**src/rtl/clock_display_scanner.sv**
```systemverilog
// clock_display_scanner: 4-digit multiplexed 7-segment driver for the alarm clock (HH:MM, colon, alarm dot)
// Ports: clk, rst_n (async active-low); hr_tens/hr_ones/min_tens/min_ones BCD time in;
// alarm_armed, tick_1hz, colon_blink control in; seg[6:0] (a..g), dp, dig_en[3:0] (bit0 = rightmost) out.
// Optional: define LEADING_ZERO_BLANK_EN to blank the hours-tens digit when it is zero.
module clock_display_scanner #(
  parameter int SCAN_DIV     = 1024,
  parameter int BLANK_CYCLES = 16
) (
  input  logic       clk,
  input  logic       rst_n,
  input  logic [3:0] hr_tens,
  input  logic [3:0] hr_ones,
  input  logic [3:0] min_tens,
  input  logic [3:0] min_ones,
  input  logic       alarm_armed,
  input  logic       tick_1hz,
  input  logic       colon_blink,
  output logic [6:0] seg,
  output logic       dp,
  output logic [3:0] dig_en
);
  localparam int CW = $clog2(SCAN_DIV);
  logic [CW-1:0] cnt;
  logic [1:0] idx;
  logic [3:0] sh_ht, sh_ho, sh_mt, sh_mo;
  logic sh_alarm, colon_q;
  logic last, frame_end, off, dp_d;
  logic [3:0] digit, dig_d;
  logic [6:0] seg_d;
  assign last = cnt == CW'(SCAN_DIV - 1);
  assign frame_end = last && idx == 2'd3;
  assign digit = idx == 2'd0 ? sh_mo : idx == 2'd1 ? sh_mt : idx == 2'd2 ? sh_ho : sh_ht;
`ifdef LEADING_ZERO_BLANK_EN
  assign off = cnt < CW'(BLANK_CYCLES) || (idx == 2'd3 && sh_ht == 4'd0);
`else
  assign off = cnt < CW'(BLANK_CYCLES);
`endif
  always_comb begin
    seg_d = 7'h00;
    case (digit)
      4'd0: seg_d = 7'h3F;
      4'd1: seg_d = 7'h06;
      4'd2: seg_d = 7'h5B;
      4'd3: seg_d = 7'h4F;
      4'd4: seg_d = 7'h66;
      4'd5: seg_d = 7'h6D;
      4'd6: seg_d = 7'h7D;
      4'd7: seg_d = 7'h07;
      4'd8: seg_d = 7'h7F;
      4'd9: seg_d = 7'h6F;
      default: seg_d = 7'h40;
    endcase
  end
  assign dp_d = idx == 2'd2 ? colon_q : idx == 2'd0 ? sh_alarm : 1'b0;
  assign dig_d = 4'b0001 << idx;
  always_ff @(posedge clk or negedge rst_n)
    if (!rst_n) begin
      cnt <= '0;
      idx <= 2'd0;
      {sh_ht, sh_ho, sh_mt, sh_mo} <= 16'h0;
      sh_alarm <= 1'b0;
      colon_q <= 1'b1;
      seg <= 7'h00;
      dp <= 1'b0;
      dig_en <= 4'h0;
    end else begin
      cnt <= last ? '0 : cnt + 1'b1;
      idx <= last ? idx + 2'd1 : idx;
      if (frame_end) begin
        {sh_ht, sh_ho, sh_mt, sh_mo} <= {hr_tens, hr_ones, min_tens, min_ones};
        sh_alarm <= alarm_armed;
      end
      // dropping colon_blink forces the colon on, even over a same-cycle tick
      colon_q <= colon_blink ? colon_q ^ tick_1hz : 1'b1;
      seg <= off ? 7'h00 : seg_d;
      dp <= off ? 1'b0 : dp_d;
      dig_en <= off ? 4'h0 : dig_d;
    end
endmodule

```
**config.mk**
```make
export PLATFORM = ihp-sg13g2
export DESIGN_NAME = clock_display_scanner
export DESIGN_NICKNAME = d
export VERILOG_FILES = /design/src/rtl/clock_display_scanner.sv
export SDC_FILE = /design/constraint.sdc
export NUM_CORES = 1
export LEC_CHECK = 0
export BUFFER_PORTS_ARGS = -buffer_cell sg13g2_buf_2
export CORE_ASPECT_RATIO = 0.9
export CORE_MARGIN = 22
export CORE_UTILIZATION = 40
export DETAILED_ROUTE_END_ITERATION = 8
export PLACE_DENSITY = 0.64
export SYNTH_ARGS = -nofsm -noshare
export SYNTH_HDL_FRONTEND = slang
export SYNTH_SLANG_ARGS = --single-unit
```
**constraint.sdc**
```tcl
create_clock -name clk -period 1.45 [get_ports clk]
set_input_delay 0.29 -clock clk [delete_from_list [all_inputs] [get_ports clk]]
set_output_delay 0.29 -clock clk [all_outputs]
set_load 0.005 [all_outputs]
```
==> impl_metrics.py, run 1 <==
metrics = {
    "global_route": {
        "grt_pass1_wl_um": 8210,
        "antenna_found_initial": 0,
        "grt_pass1_vias": 1249,
        "grt_max_degree": 9,
        "grt-ovfl-total": 0,
        "grtUsageTotal": 0.0419,
    },
    "yosys": {
        "synth_comb_area_leader": "multiplexers",
        "ys_seq_area_frac": 0.632,
        "avgSynthCellArea_um2": 24.5,
        "netlist_area_mm2": 0.00326,
        "synth-seq-cells": 42,
        "synth_compound_area_frac": 0.0457,
        "yosysUniqueCellTypes": 28,
        "syn_inst": 133,
        "synth_top_area_share": 0.632,
        "yosysTopAreaCell": "dfrbpq_1",
        "yosys_warnings": 1,
        "syn_nets": 154,
        "synthMuxAreaShare": 0.145,
        "synthSimpleGateAreaFrac": 0.0897,
        "synthTopCellsByArea": "dfrbpq_1, mux2_1, mux4_1, mux2_2, xnor2_1",
        "synth_xor_area_frac": 0.0579,
    },
    "detailed_routing": {
        "dr.pass1.iters": 3,
        "drt-vias-per-instance": 5.91,
        "postRouteAntennaNets": 0,
        "drtIter0Drc": 25,
        "vias": 1123,
        "route.detailed.drc": 0,
        "drt-wirelength-per-cell_um": 27.1,
        "drt-total-wl_um": 5140,
    },
    "min_path": {
        "hold_class": "primary input to register",
        "whs_endpoint": "colon_q",
        "hold_depth": 2,
        "hold_start": "colon_blink",
    },
    "layout": {
        "diodes": 0,
        "drive_above_1_share": 0.279,
        "area_growth_pct": 15.7,
        "final_nets": 207,
        "nFillCells": 446,
    },
    "sta": {
        "skew_ns": 0.00233,
        "fin_crit_ns": 1.32,
        "drv_fanout": 0,
        "slew_viol_final": 0,
        "fin_ws_ns": 0.127,
        "tns_ns": 0,
        "max_freq_mhz": 756,
        "hold_viol_final": 0,
        "rsz0062_at_grt": "false",
        "period_share": 0.912,
        "setup_viol": 0,
        "worst_slew_pin_slew_ns": 0.364,
        "slew_headroom": 0.855,
    },
    "setup_path": {
        "startpoint_type": "register",
        "r2r_cells": 6,
        "r2r-end": "sh_ho[1]",
        "r2r_start": "cnt[6]",
        "critical_path_required_ns": 1.56,
        "path_buf_inv": 2,
        "cp_cell_sequence": "and4_1 -> nand4_1 -> buf_2 -> nor2_2 -> buf_1 -> mux2_2",
        "slowest_stage": "dfrbpq_1",
        "arrival_ns": 1.44,
        "critPathTopFamily": "simple AND/OR/NAND/NOR gates",
        "cp-end-kind": "register",
        "worstPathMaxFanout": 8,
        "slowest_delay_ns": 0.26,
        "rrSetupSlack_ns": 0.13,
        "path_class": "register to register",
    },
    "floorplanning": {
        "placementRows": 22,
        "dieArea_mm2": 0.0180,
        "start_util": 0.414,
        "die_w_um": 139,
        "tap-cell-count": 0,
        "core_area_mm2": 0.00786,
        "ioPinCount": 33,
        "die_h_um": 130,
    },
    "clocking": {
        "cts-hold-fix-buffers": 0,
        "cts_made_buffers": 9,
        "root_buffer": "buf_4",
        "clock_latency_ns": 0.23,
        "cts_tree": "built",
        "cts_resized": 0,
        "cts_sinks": 42,
        "cts_max_level": 3,
        "cts.clk_slew.worst_paths_ns": 0.04,
        "cts_buffer_depth": 2,
    },
    "placed_design": {
        "dpl.hpwl_um": 3970,
        "place_ws_ns": 0.0459,
        "portBuffers": 32,
        "place_congestion": 0.505,
    },
    "pwr": {
        "p_switching_w": 0.000276,
        "switching_share": 0.134,
        "powerDensity_mw_per_mm2": 547,
        "pwr-share-comb": 0.019,
        "ir_drop_mv": 3.36,
        "pwr-share-seq": 0.741,
        "p_clk_frac": 0.240,
        "internal_power_w": 0.00179,
        "p_leak_nw": 275,
    },
    "outcome": {
        "status": "finished clean",
    },
    "flow_run": {
        "cap_viol_max_count": 0,
    },
}
## repair_timing
item | in CTS | in global routing
endpoints found under the hold margin | 0 | 0
setup buffers | 0 | 2
endpoints found under the setup margin | 0 | 9
## Yosys cell counts (all sizes together)
cell / count
and4: 2
nor4: 2
mux2: 17
a21o: 3
xnor2: 9
mux4: 4
a21oi: 6
buf: 6
nor2: 6
nor3: 4
inv: 6
nand4: 2
a221oi: 2
o21ai: 3
xor2: 4
or4: 1
or2: 2
nand2: 6
dfrbpq: 42
and3: 1
nor2b: 1
and2: 1
nand3: 3
## cell families (layout without fill, tap and decap cells)
| family | count (synthesis) | after routing |
|---|---|---|
| DFF | 42 | 42 |
| and+or+nand+nor | 31 | 31 |
| muxes | 21 | 21 |
| AOI/OAI and AO/OA | 14 | 14 |
| xor gates and xnor gates | 13 | 13 |
| buffers and inverters | 12 | 69 |
## worst max path at each step
stage	startpoint	endpoint	slack, ns	depth (start not counted)
finish	cnt[6]	sh_ho[1]	0.13	6
global route	cnt[0]	sh_ho[1]	0.06	6
CTS	cnt[0]	sh_ho[1]	0.03	5
detailed placement	cnt[0]	sh_ho[1]	0.05	5
global placement	cnt[0]	sh_ho[0]	0.14	5
floorplan	cnt[0]	sh_ht[0]	0.20	5
## registers in the layout, indices dropped and copies added (netlist names)
signal	flops
cnt	10
colon_q	1
dig_en	4
dp	1
idx	2
seg	7
sh_alarm	1
sh_ho	4
sh_ht	4
sh_mo	4
sh_mt	4
## power groups by stage
stage | combinational, W | clock (W) | sequential (W)
after CTS | 0.0000406 | 0.000507 | 0.00153
final | 0.0000398 | 0.000495 | 0.00153
after global routing | 0.0000439 | 0.000549 | 0.00153
after floorplan | 0.00000277 | 0 | 0.00155
after global placement | 0.0000385 | 0 | 0.00155
after detailed placement | 0.0000404 | 0 | 0.00155
## placed cells by master, fill, tap and decap left out
master and count:
and2_1 1, xnor2_1 9, mux2_2 7, xor2_1 4, a221oi_1 2, nor2_1 5
nor4_1 2, buf_2 35, or2_1 2, and4_2 1, or4_1 1, nor2b_1 1
and3_1 1, nor2_2 1, buf_4 9, nand3_1 3, nand4_1 2, nand2_1 6
inv_1 12, mux4_1 4, buf_1 13, mux2_1 10, a21o_1 3, o21ai_1 3
and4_1 1, a21oi_1 6, nor3_1 4, dfrbpq_1 42
## area by class of cell
class	instances	area, µm²	area share
repair buffers	48	412	0.109
flip-flops and latches	42	2060	0.546
inverters	6	32.7	0.00867
clock inverters	6	32.7	0.00867
clock buffers	9	131	0.0347
multi-input cells	79	1100	0.293
## metal layers
layer | up-vias | track usage | wire, µm
Metal4 | 0 | 0 | 10
Metal3 | 6 | 0.0689 | 2370
Metal2 | 497 | 0.102 | 2760
Metal5 | - | 0 | 0
Metal1 | 620 | - | -
## through the flow
step	instances	util	cell area, µm²	hold slack, ns	total power, W
detailed placement	173	0.456	3590	0.286	0.00159
global placement	173	0.456	3590	0.273	0.00159
global route	190	0.479	3770	0.195	0.00212
floorplan	133	-	3260	0.259	0.00155
CTS	188	0.477	3750	0.199	0.00208
finish	190	0.479	3770	0.208	0.00206
No activity file was read; power rests on OpenSTA's default activity.
==> inputs of run 2 (changes only) <==
PLACE_DENSITY = default   (was 0.64)
==> impl_metrics.py, run 2 (synthesized netlist as in run 1, its figures left out) <==
metrics = {
    "outcome": {
        "status": "finished clean",
    },
    "global_route": {
        "grtUsageTotal": 0.0406,
        "grt_max_degree": 9,
        "grt_pass1_wl_um": 7870,
        "grt_pass1_vias": 1212,
        "antenna_found_initial": 0,
        "grt-ovfl-total": 0,
    },
    "sta": {
        "fin_crit_ns": 1.34,
        "slew_viol_final": 0,
        "worst_slew_pin_slew_ns": 0.300,
        "fin_ws_ns": 0.111,
        "rsz0062_at_grt": "false",
        "skew_ns": 0.00489,
        "tns_ns": 0,
        "period_share": 0.923,
        "max_freq_mhz": 747,
        "hold_viol_final": 0,
        "drv_fanout": 0,
        "setup_viol": 0,
        "slew_headroom": 0.880,
    },
    "floorplanning": {
        "die_w_um": 139,
        "ioPinCount": 33,
        "die_h_um": 130,
        "core_area_mm2": 0.00786,
        "dieArea_mm2": 0.0180,
        "placementRows": 22,
        "tap-cell-count": 0,
        "start_util": 0.414,
    },
    "detailed_routing": {
        "drt-wirelength-per-cell_um": 27.6,
        "vias": 1116,
        "route.detailed.drc": 0,
        "drt-total-wl_um": 5130,
        "dr.pass1.iters": 4,
        "postRouteAntennaNets": 0,
        "metal3WireLength_um": 2430,
        "wirelength_metal2_um": 2680,
        "drt-vias-per-instance": 6.00,
        "drtIter0Drc": 34,
        "wl_metal4_um": 13,
        "highest_layer": "Metal4",
    },
    "flow_run": {
        "cap_viol_max_count": 0,
    },
    "layout": {
        "top_regs": "cnt (10), seg (7)",
        "largest_reg_flops": 10,
        "area_growth_pct": 14.9,
        "drive_above_1_share": 0.290,
        "layout_commonest_cell": "dfrbpq_1",
        "layout_common_cells": "dfrbpq_1, buf_2, inv_1",
        "regMostFlops": "cnt",
        "diodes": 0,
        "final_nets": 203,
    },
    "setup_path": {
        "slowest_stage": "buf_1",
        "critical_path_required_ns": 1.56,
        "startpoint_type": "register",
        "worstPathMaxFanout": 8,
        "slowest_delay_ns": 0.23,
        "cp_cell_sequence": "and4_2 -> nand4_1 -> nor2_2 -> buf_1 -> mux2_2",
        "cp-end-kind": "register",
        "arrival_ns": 1.45,
        "path_class": "register to register",
    },
    "clocking": {
        "root_buffer": "buf_4",
        "cts.clk_slew.worst_paths_ns": 0.04,
        "postCtsSetupBuffers": 0,
        "cts_max_level": 3,
        "cts_resized": 0,
        "clock_latency_ns": 0.23,
        "cts_buffer_depth": 2,
        "cts-hold-fix-buffers": 0,
        "cts_tree": "built",
        "cts_made_buffers": 9,
        "cts_sinks": 42,
    },
    "placed_design": {
        "place_ws_ns": 0.115,
        "place_congestion": 0.508,
        "dpl.hpwl_um": 3940,
        "portBuffers": 32,
    },
    "min_path": {
        "hold_class": "primary input to register",
    },
    "pwr": {
        "ir_drop_mv": 3.09,
        "p_leak_nw": 276,
        "powerDensity_mw_per_mm2": 552,
    },
}
-- run 2: cell types whose count changed in the layout (fill, tap and decap cells not counted), sizes merged --
cell / previous run / this run
buf: 57 / 53
-- run 2: worst max-delay path: cells and delay by family (launching register included) --
family	cells	cell delay, ns
flip-flops	1	0.22
AND/OR/NAND/NOR	3	0.55
multiplexers	1	0.23
buffers and inverters	1	0.23
-- run 2: area by class of cell --
cell class	count	area, µm²
timing repair buffer	44	385
sequential	42	2060
multi-input combinational	79	1100
fill	457	4120
clock buffer	9	131
clock inverter	6	32.7
inverter	6	32.7
-- run 2: routing by layer --
metal | vias to the layer above | track usage
Metal5 | - | 0
Metal4 | 0 | 0
Metal3 | 6 | 0.0660
Metal2 | 500 | 0.100
Metal1 | 610 | -
-- run 2: power breakdown --
part	switching (W)	internal (W)
Sequential	0.00000167	0.00153
Clock	0.000256	0.000240
Combinational	0.0000206	0.0000186
Total	0.000278	0.00179
-- run 2: through the flow --
| stage | utilization | cell area (µm²) | cells | total power (W) | hold WS [ns] |
|---|---|---|---|---|---|
| after floorplan | - | 3260 | 133 | 0.00155 | 0.259 |
| after global placement | 0.455 | 3580 | 171 | 0.00158 | 0.273 |
| after detailed placement | 0.455 | 3580 | 171 | 0.00159 | 0.276 |
| after CTS | 0.476 | 3740 | 186 | 0.00208 | 0.201 |
| after global routing | 0.476 | 3740 | 186 | 0.00212 | 0.190 |
| final | 0.476 | 3740 | 186 | 0.00206 | 0.205 |
-- run 2: final timing paths --
path                             start  endpoint  slack (ns)  depth (start not counted)
setup reg to reg                cnt[0]  sh_ho[0]        0.11                          5
setup / recovery                cnt[0]  sh_ho[0]        0.11                          5
max in group asynchronous        rst_n    cnt[3]        0.78                          3
min in group asynchronous        rst_n  sh_mo[2]        0.29                          1
hold / removal             colon_blink   colon_q        0.20                          2
hold reg to reg                 cnt[3]    cnt[3]        0.29                          1
==> inputs of run 3 (changes only) <==
--- a/config.mk
+++ b/config.mk
@@ -6,4 +6,5 @@
 export NUM_CORES = 1
 export LEC_CHECK = 0
+export ABC_AREA = 1
 export BUFFER_PORTS_ARGS = -buffer_cell sg13g2_buf_2
 export CORE_ASPECT_RATIO = 0.9
==> constraint.sdc (replaced) <==
create_clock -name clk -period 1.29 [get_ports clk]
set_input_delay 0.0645 -clock clk [delete_from_list [all_inputs] [get_ports clk]]
set_output_delay 0.0645 -clock clk [all_outputs]
set_load 0.005 [all_outputs]
==> impl_metrics.py, run 3 <==
metrics = {
    "outcome": {
        "status": "finished clean",
    },
    "sta": {
        "slew_headroom": 0.878,
        "skew_ns": 0.00488,
        "period_share": 0.991,
        "rsz0062_at_grt": "true",
        "max_freq_mhz": 783,
        "fin_crit_ns": 1.28,
        "drv_fanout": 0,
        "hold_viol_final": 0,
        "worst_slew_pin_slew_ns": 0.305,
        "slew_viol_final": 0,
        "setup_viol": 0,
    },
    "layout": {
        "fin_cells": 289,
        "diodes": 0,
        "layout_commonest_cell": "nand2_1",
        "final_area_mm2": 0.00435,
        "regMostFlops": "cnt",
        "drive_above_1_share": 0.225,
        "area_growth_pct": 26.4,
        "largest_reg_flops": 10,
        "layout_common_cells": "nand2_1, dfrbpq_1, buf_2",
        "final_nets": 306,
        "top_regs": "cnt (10), seg (7)",
        "nFillCells": 502,
    },
    "pwr": {
        "switching_share": 0.139,
        "internal_power_w": 0.00197,
        "pwr-share-comb": 0.028,
        "ir_drop_mv": 3.38,
        "powerDensity_mw_per_mm2": 526,
        "pwr-share-seq": 0.727,
        "p_switching_w": 0.000318,
        "p_leak_nw": 280,
        "p_clk_frac": 0.245,
    },
    "detailed_routing": {
        "drt-wirelength-per-cell_um": 20.5,
        "vias": 1558,
        "route.detailed.drc": 0,
        "drt-vias-per-instance": 5.39,
        "dr.pass1.iters": 4,
        "drtIter0Drc": 35,
        "postRouteAntennaNets": 0,
        "drt-total-wl_um": 5910,
    },
    "clocking": {
        "cts.clk_slew.worst_paths_ns": 0.04,
        "cts_made_buffers": 9,
        "cts_buffer_depth": 2,
        "clock_latency_ns": 0.23,
        "cts_sinks": 42,
        "cts_max_level": 3,
        "root_buffer": "buf_4",
        "cts_tree": "built",
    },
    "placed_design": {
        "portBuffers": 32,
        "dpl.hpwl_um": 4370,
        "dpl_cell_area_mm2": 0.00385,
        "place_congestion": 0.502,
        "dp.cells": 254,
    },
    "yosys": {
        "netlist_area_mm2": 0.00344,
        "synth_ff_type": "dfrbpq_1",
        "synthTopCellsByArea": "dfrbpq_1, nand2_1, nand4_1, nor2_1, a21oi_1",
        "yosysTopAreaCell": "dfrbpq_1",
        "syn_inst": 205,
        "synth-seq-cells": 42,
        "ys_seq_area_frac": 0.598,
        "yosys_warnings": 1,
        "yosysUniqueCellTypes": 22,
        "synth_commonest_cells": "nand2_1, dfrbpq_1, nand4_1",
        "syn_nets": 226,
        "synth_top_area_share": 0.598,
        "avgSynthCellArea_um2": 16.8,
        "yosysMostFrequentCell": "nand2_1",
    },
    "setup_path": {
        "path_class": "register to register",
        "cp_cell_sequence": "nand2_2 -> nor3_2 -> nand4_1 -> nor3_2 -> buf_1 -> nand3_1 -> buf_4 -> buf_2 -> nand2_1 -> nand2_1",
        "slowest_stage": "dfrbpq_2",
        "critical_path_required_ns": 1.40,
        "startpoint_type": "register",
        "critPathTopFamily": "simple AND/OR/NAND/NOR gates",
        "arrival_ns": 1.39,
        "cp-end-kind": "register",
        "path_buf_inv": 3,
        "worstPathMaxFanout": 5,
        "slowest_delay_ns": 0.20,
    },
    "min_path": {
        "hold_class": "primary input to register",
    },
    "flow_run": {
        "cap_viol_max_count": 0,
    },
    "global_route": {
        "antenna_found_initial": 0,
        "grtUsageTotal": 0.0459,
        "grt-ovfl-total": 0,
        "grt_pass1_wl_um": 9430,
        "grt_max_degree": 9,
        "grt_pass1_vias": 1621,
    },
    "floorplanning": {
        "start_util": 0.406,
        "ioPinCount": 33,
        "die_w_um": 142,
        "die_h_um": 132,
        "tap-cell-count": 0,
        "placementRows": 23,
        "dieArea_mm2": 0.0187,
        "core_area_mm2": 0.00847,
    },
}
==> run 3: cell types whose count changed after synthesis, moves of 4 or more <==
cell,delta
nor2_1,+11
xnor2_1,-4
nand4_1,+16
nand2_1,+51
inv_1,+11
mux2_2,-7
a21oi_1,+6
mux2_1,-10
mux4_1,-4
nor2b_1,+5
==> run 3: logic make-up after synthesis <==
family          share of synthesized area
xor+xnor                           0.0338
flops                               0.598
compound gates                     0.0517
buf+inv                            0.0469
simple gates                        0.270
==> run 3: cell type report <==
class / instances / area (µm²) / area share
clock buffers: 9 / 131 / 0.0301
clock inverters: 6 / 32.7 / 0.00751
inverters: 17 / 96.2 / 0.0221
multi-input cells: 138 / 1260 / 0.289
flip-flops and latches: 42 / 2060 / 0.474
repair buffers: 77 / 771 / 0.177
==> run 3: metal layers <==
layer / routed length [µm] / part of all wire / track usage
Metal5: 0 / 0 / 0
Metal4: 39 / 0.0066 / 0
Metal3: 2810 / 0.47 / 0.0785
Metal2: 3070 / 0.52 / 0.108
==> run 3: tightest hold or removal path, cell delays in order <==
cell     delay, ns
buf_2         0.06
nand4_1       0.04
nand2_1       0.05
==> run 3: repair_timing <==
item,4_1_cts,5_1_grt
hold buffers,8,3
gates resized for setup,2,20
pin swaps,1,5
setup buffers,0,9
endpoints found under the setup margin,1,22
hold endpoints to repair,8,3
==> run 3: through the flow <==
stage               power (W)   util  setup WS, ns  TNS (ns)  hold WS [ns]
floorplan             0.00168      -        0.0895         0         0.153
global placement      0.00172  0.455        0.0421         0         0.216
detailed placement    0.00172  0.455      -0.00721  -0.00721         0.218
CTS                   0.00230  0.490       0.00986         0       0.00195
global route          0.00236  0.513       -0.0977     -1.51       0.00253
finish                0.00229  0.513        0.0122         0        0.0147
==> run 3: worst paths after layout <==
kind / endpoint / cells after the start / start / slack, ns
setup / recovery: sh_ht[3] / 10 / cnt[0] / 0.01
hold / removal: sh_ho[0] / 3 / hr_ones[0] / 0.01
setup reg to reg: sh_ht[3] / 10 / cnt[0] / 0.01
hold reg to reg: cnt[1] / 1 / cnt[0] / 0.28
max in group asynchronous: seg[0] / 3 / rst_n / 0.79
min in group asynchronous: sh_ho[0] / 1 / rst_n / 0.03
==> run 3: power groups by stage <==
stage	clock network, W	logic [W]	registers (W)
final	0.000561	0.0000639	0.00166
after global routing	0.000631	0.0000686	0.00166
after CTS	0.000584	0.0000583	0.00166
after detailed placement	0	0.0000434	0.00168
after global placement	0	0.0000431	0.00168
after floorplan	0	0.00000296	0.00168
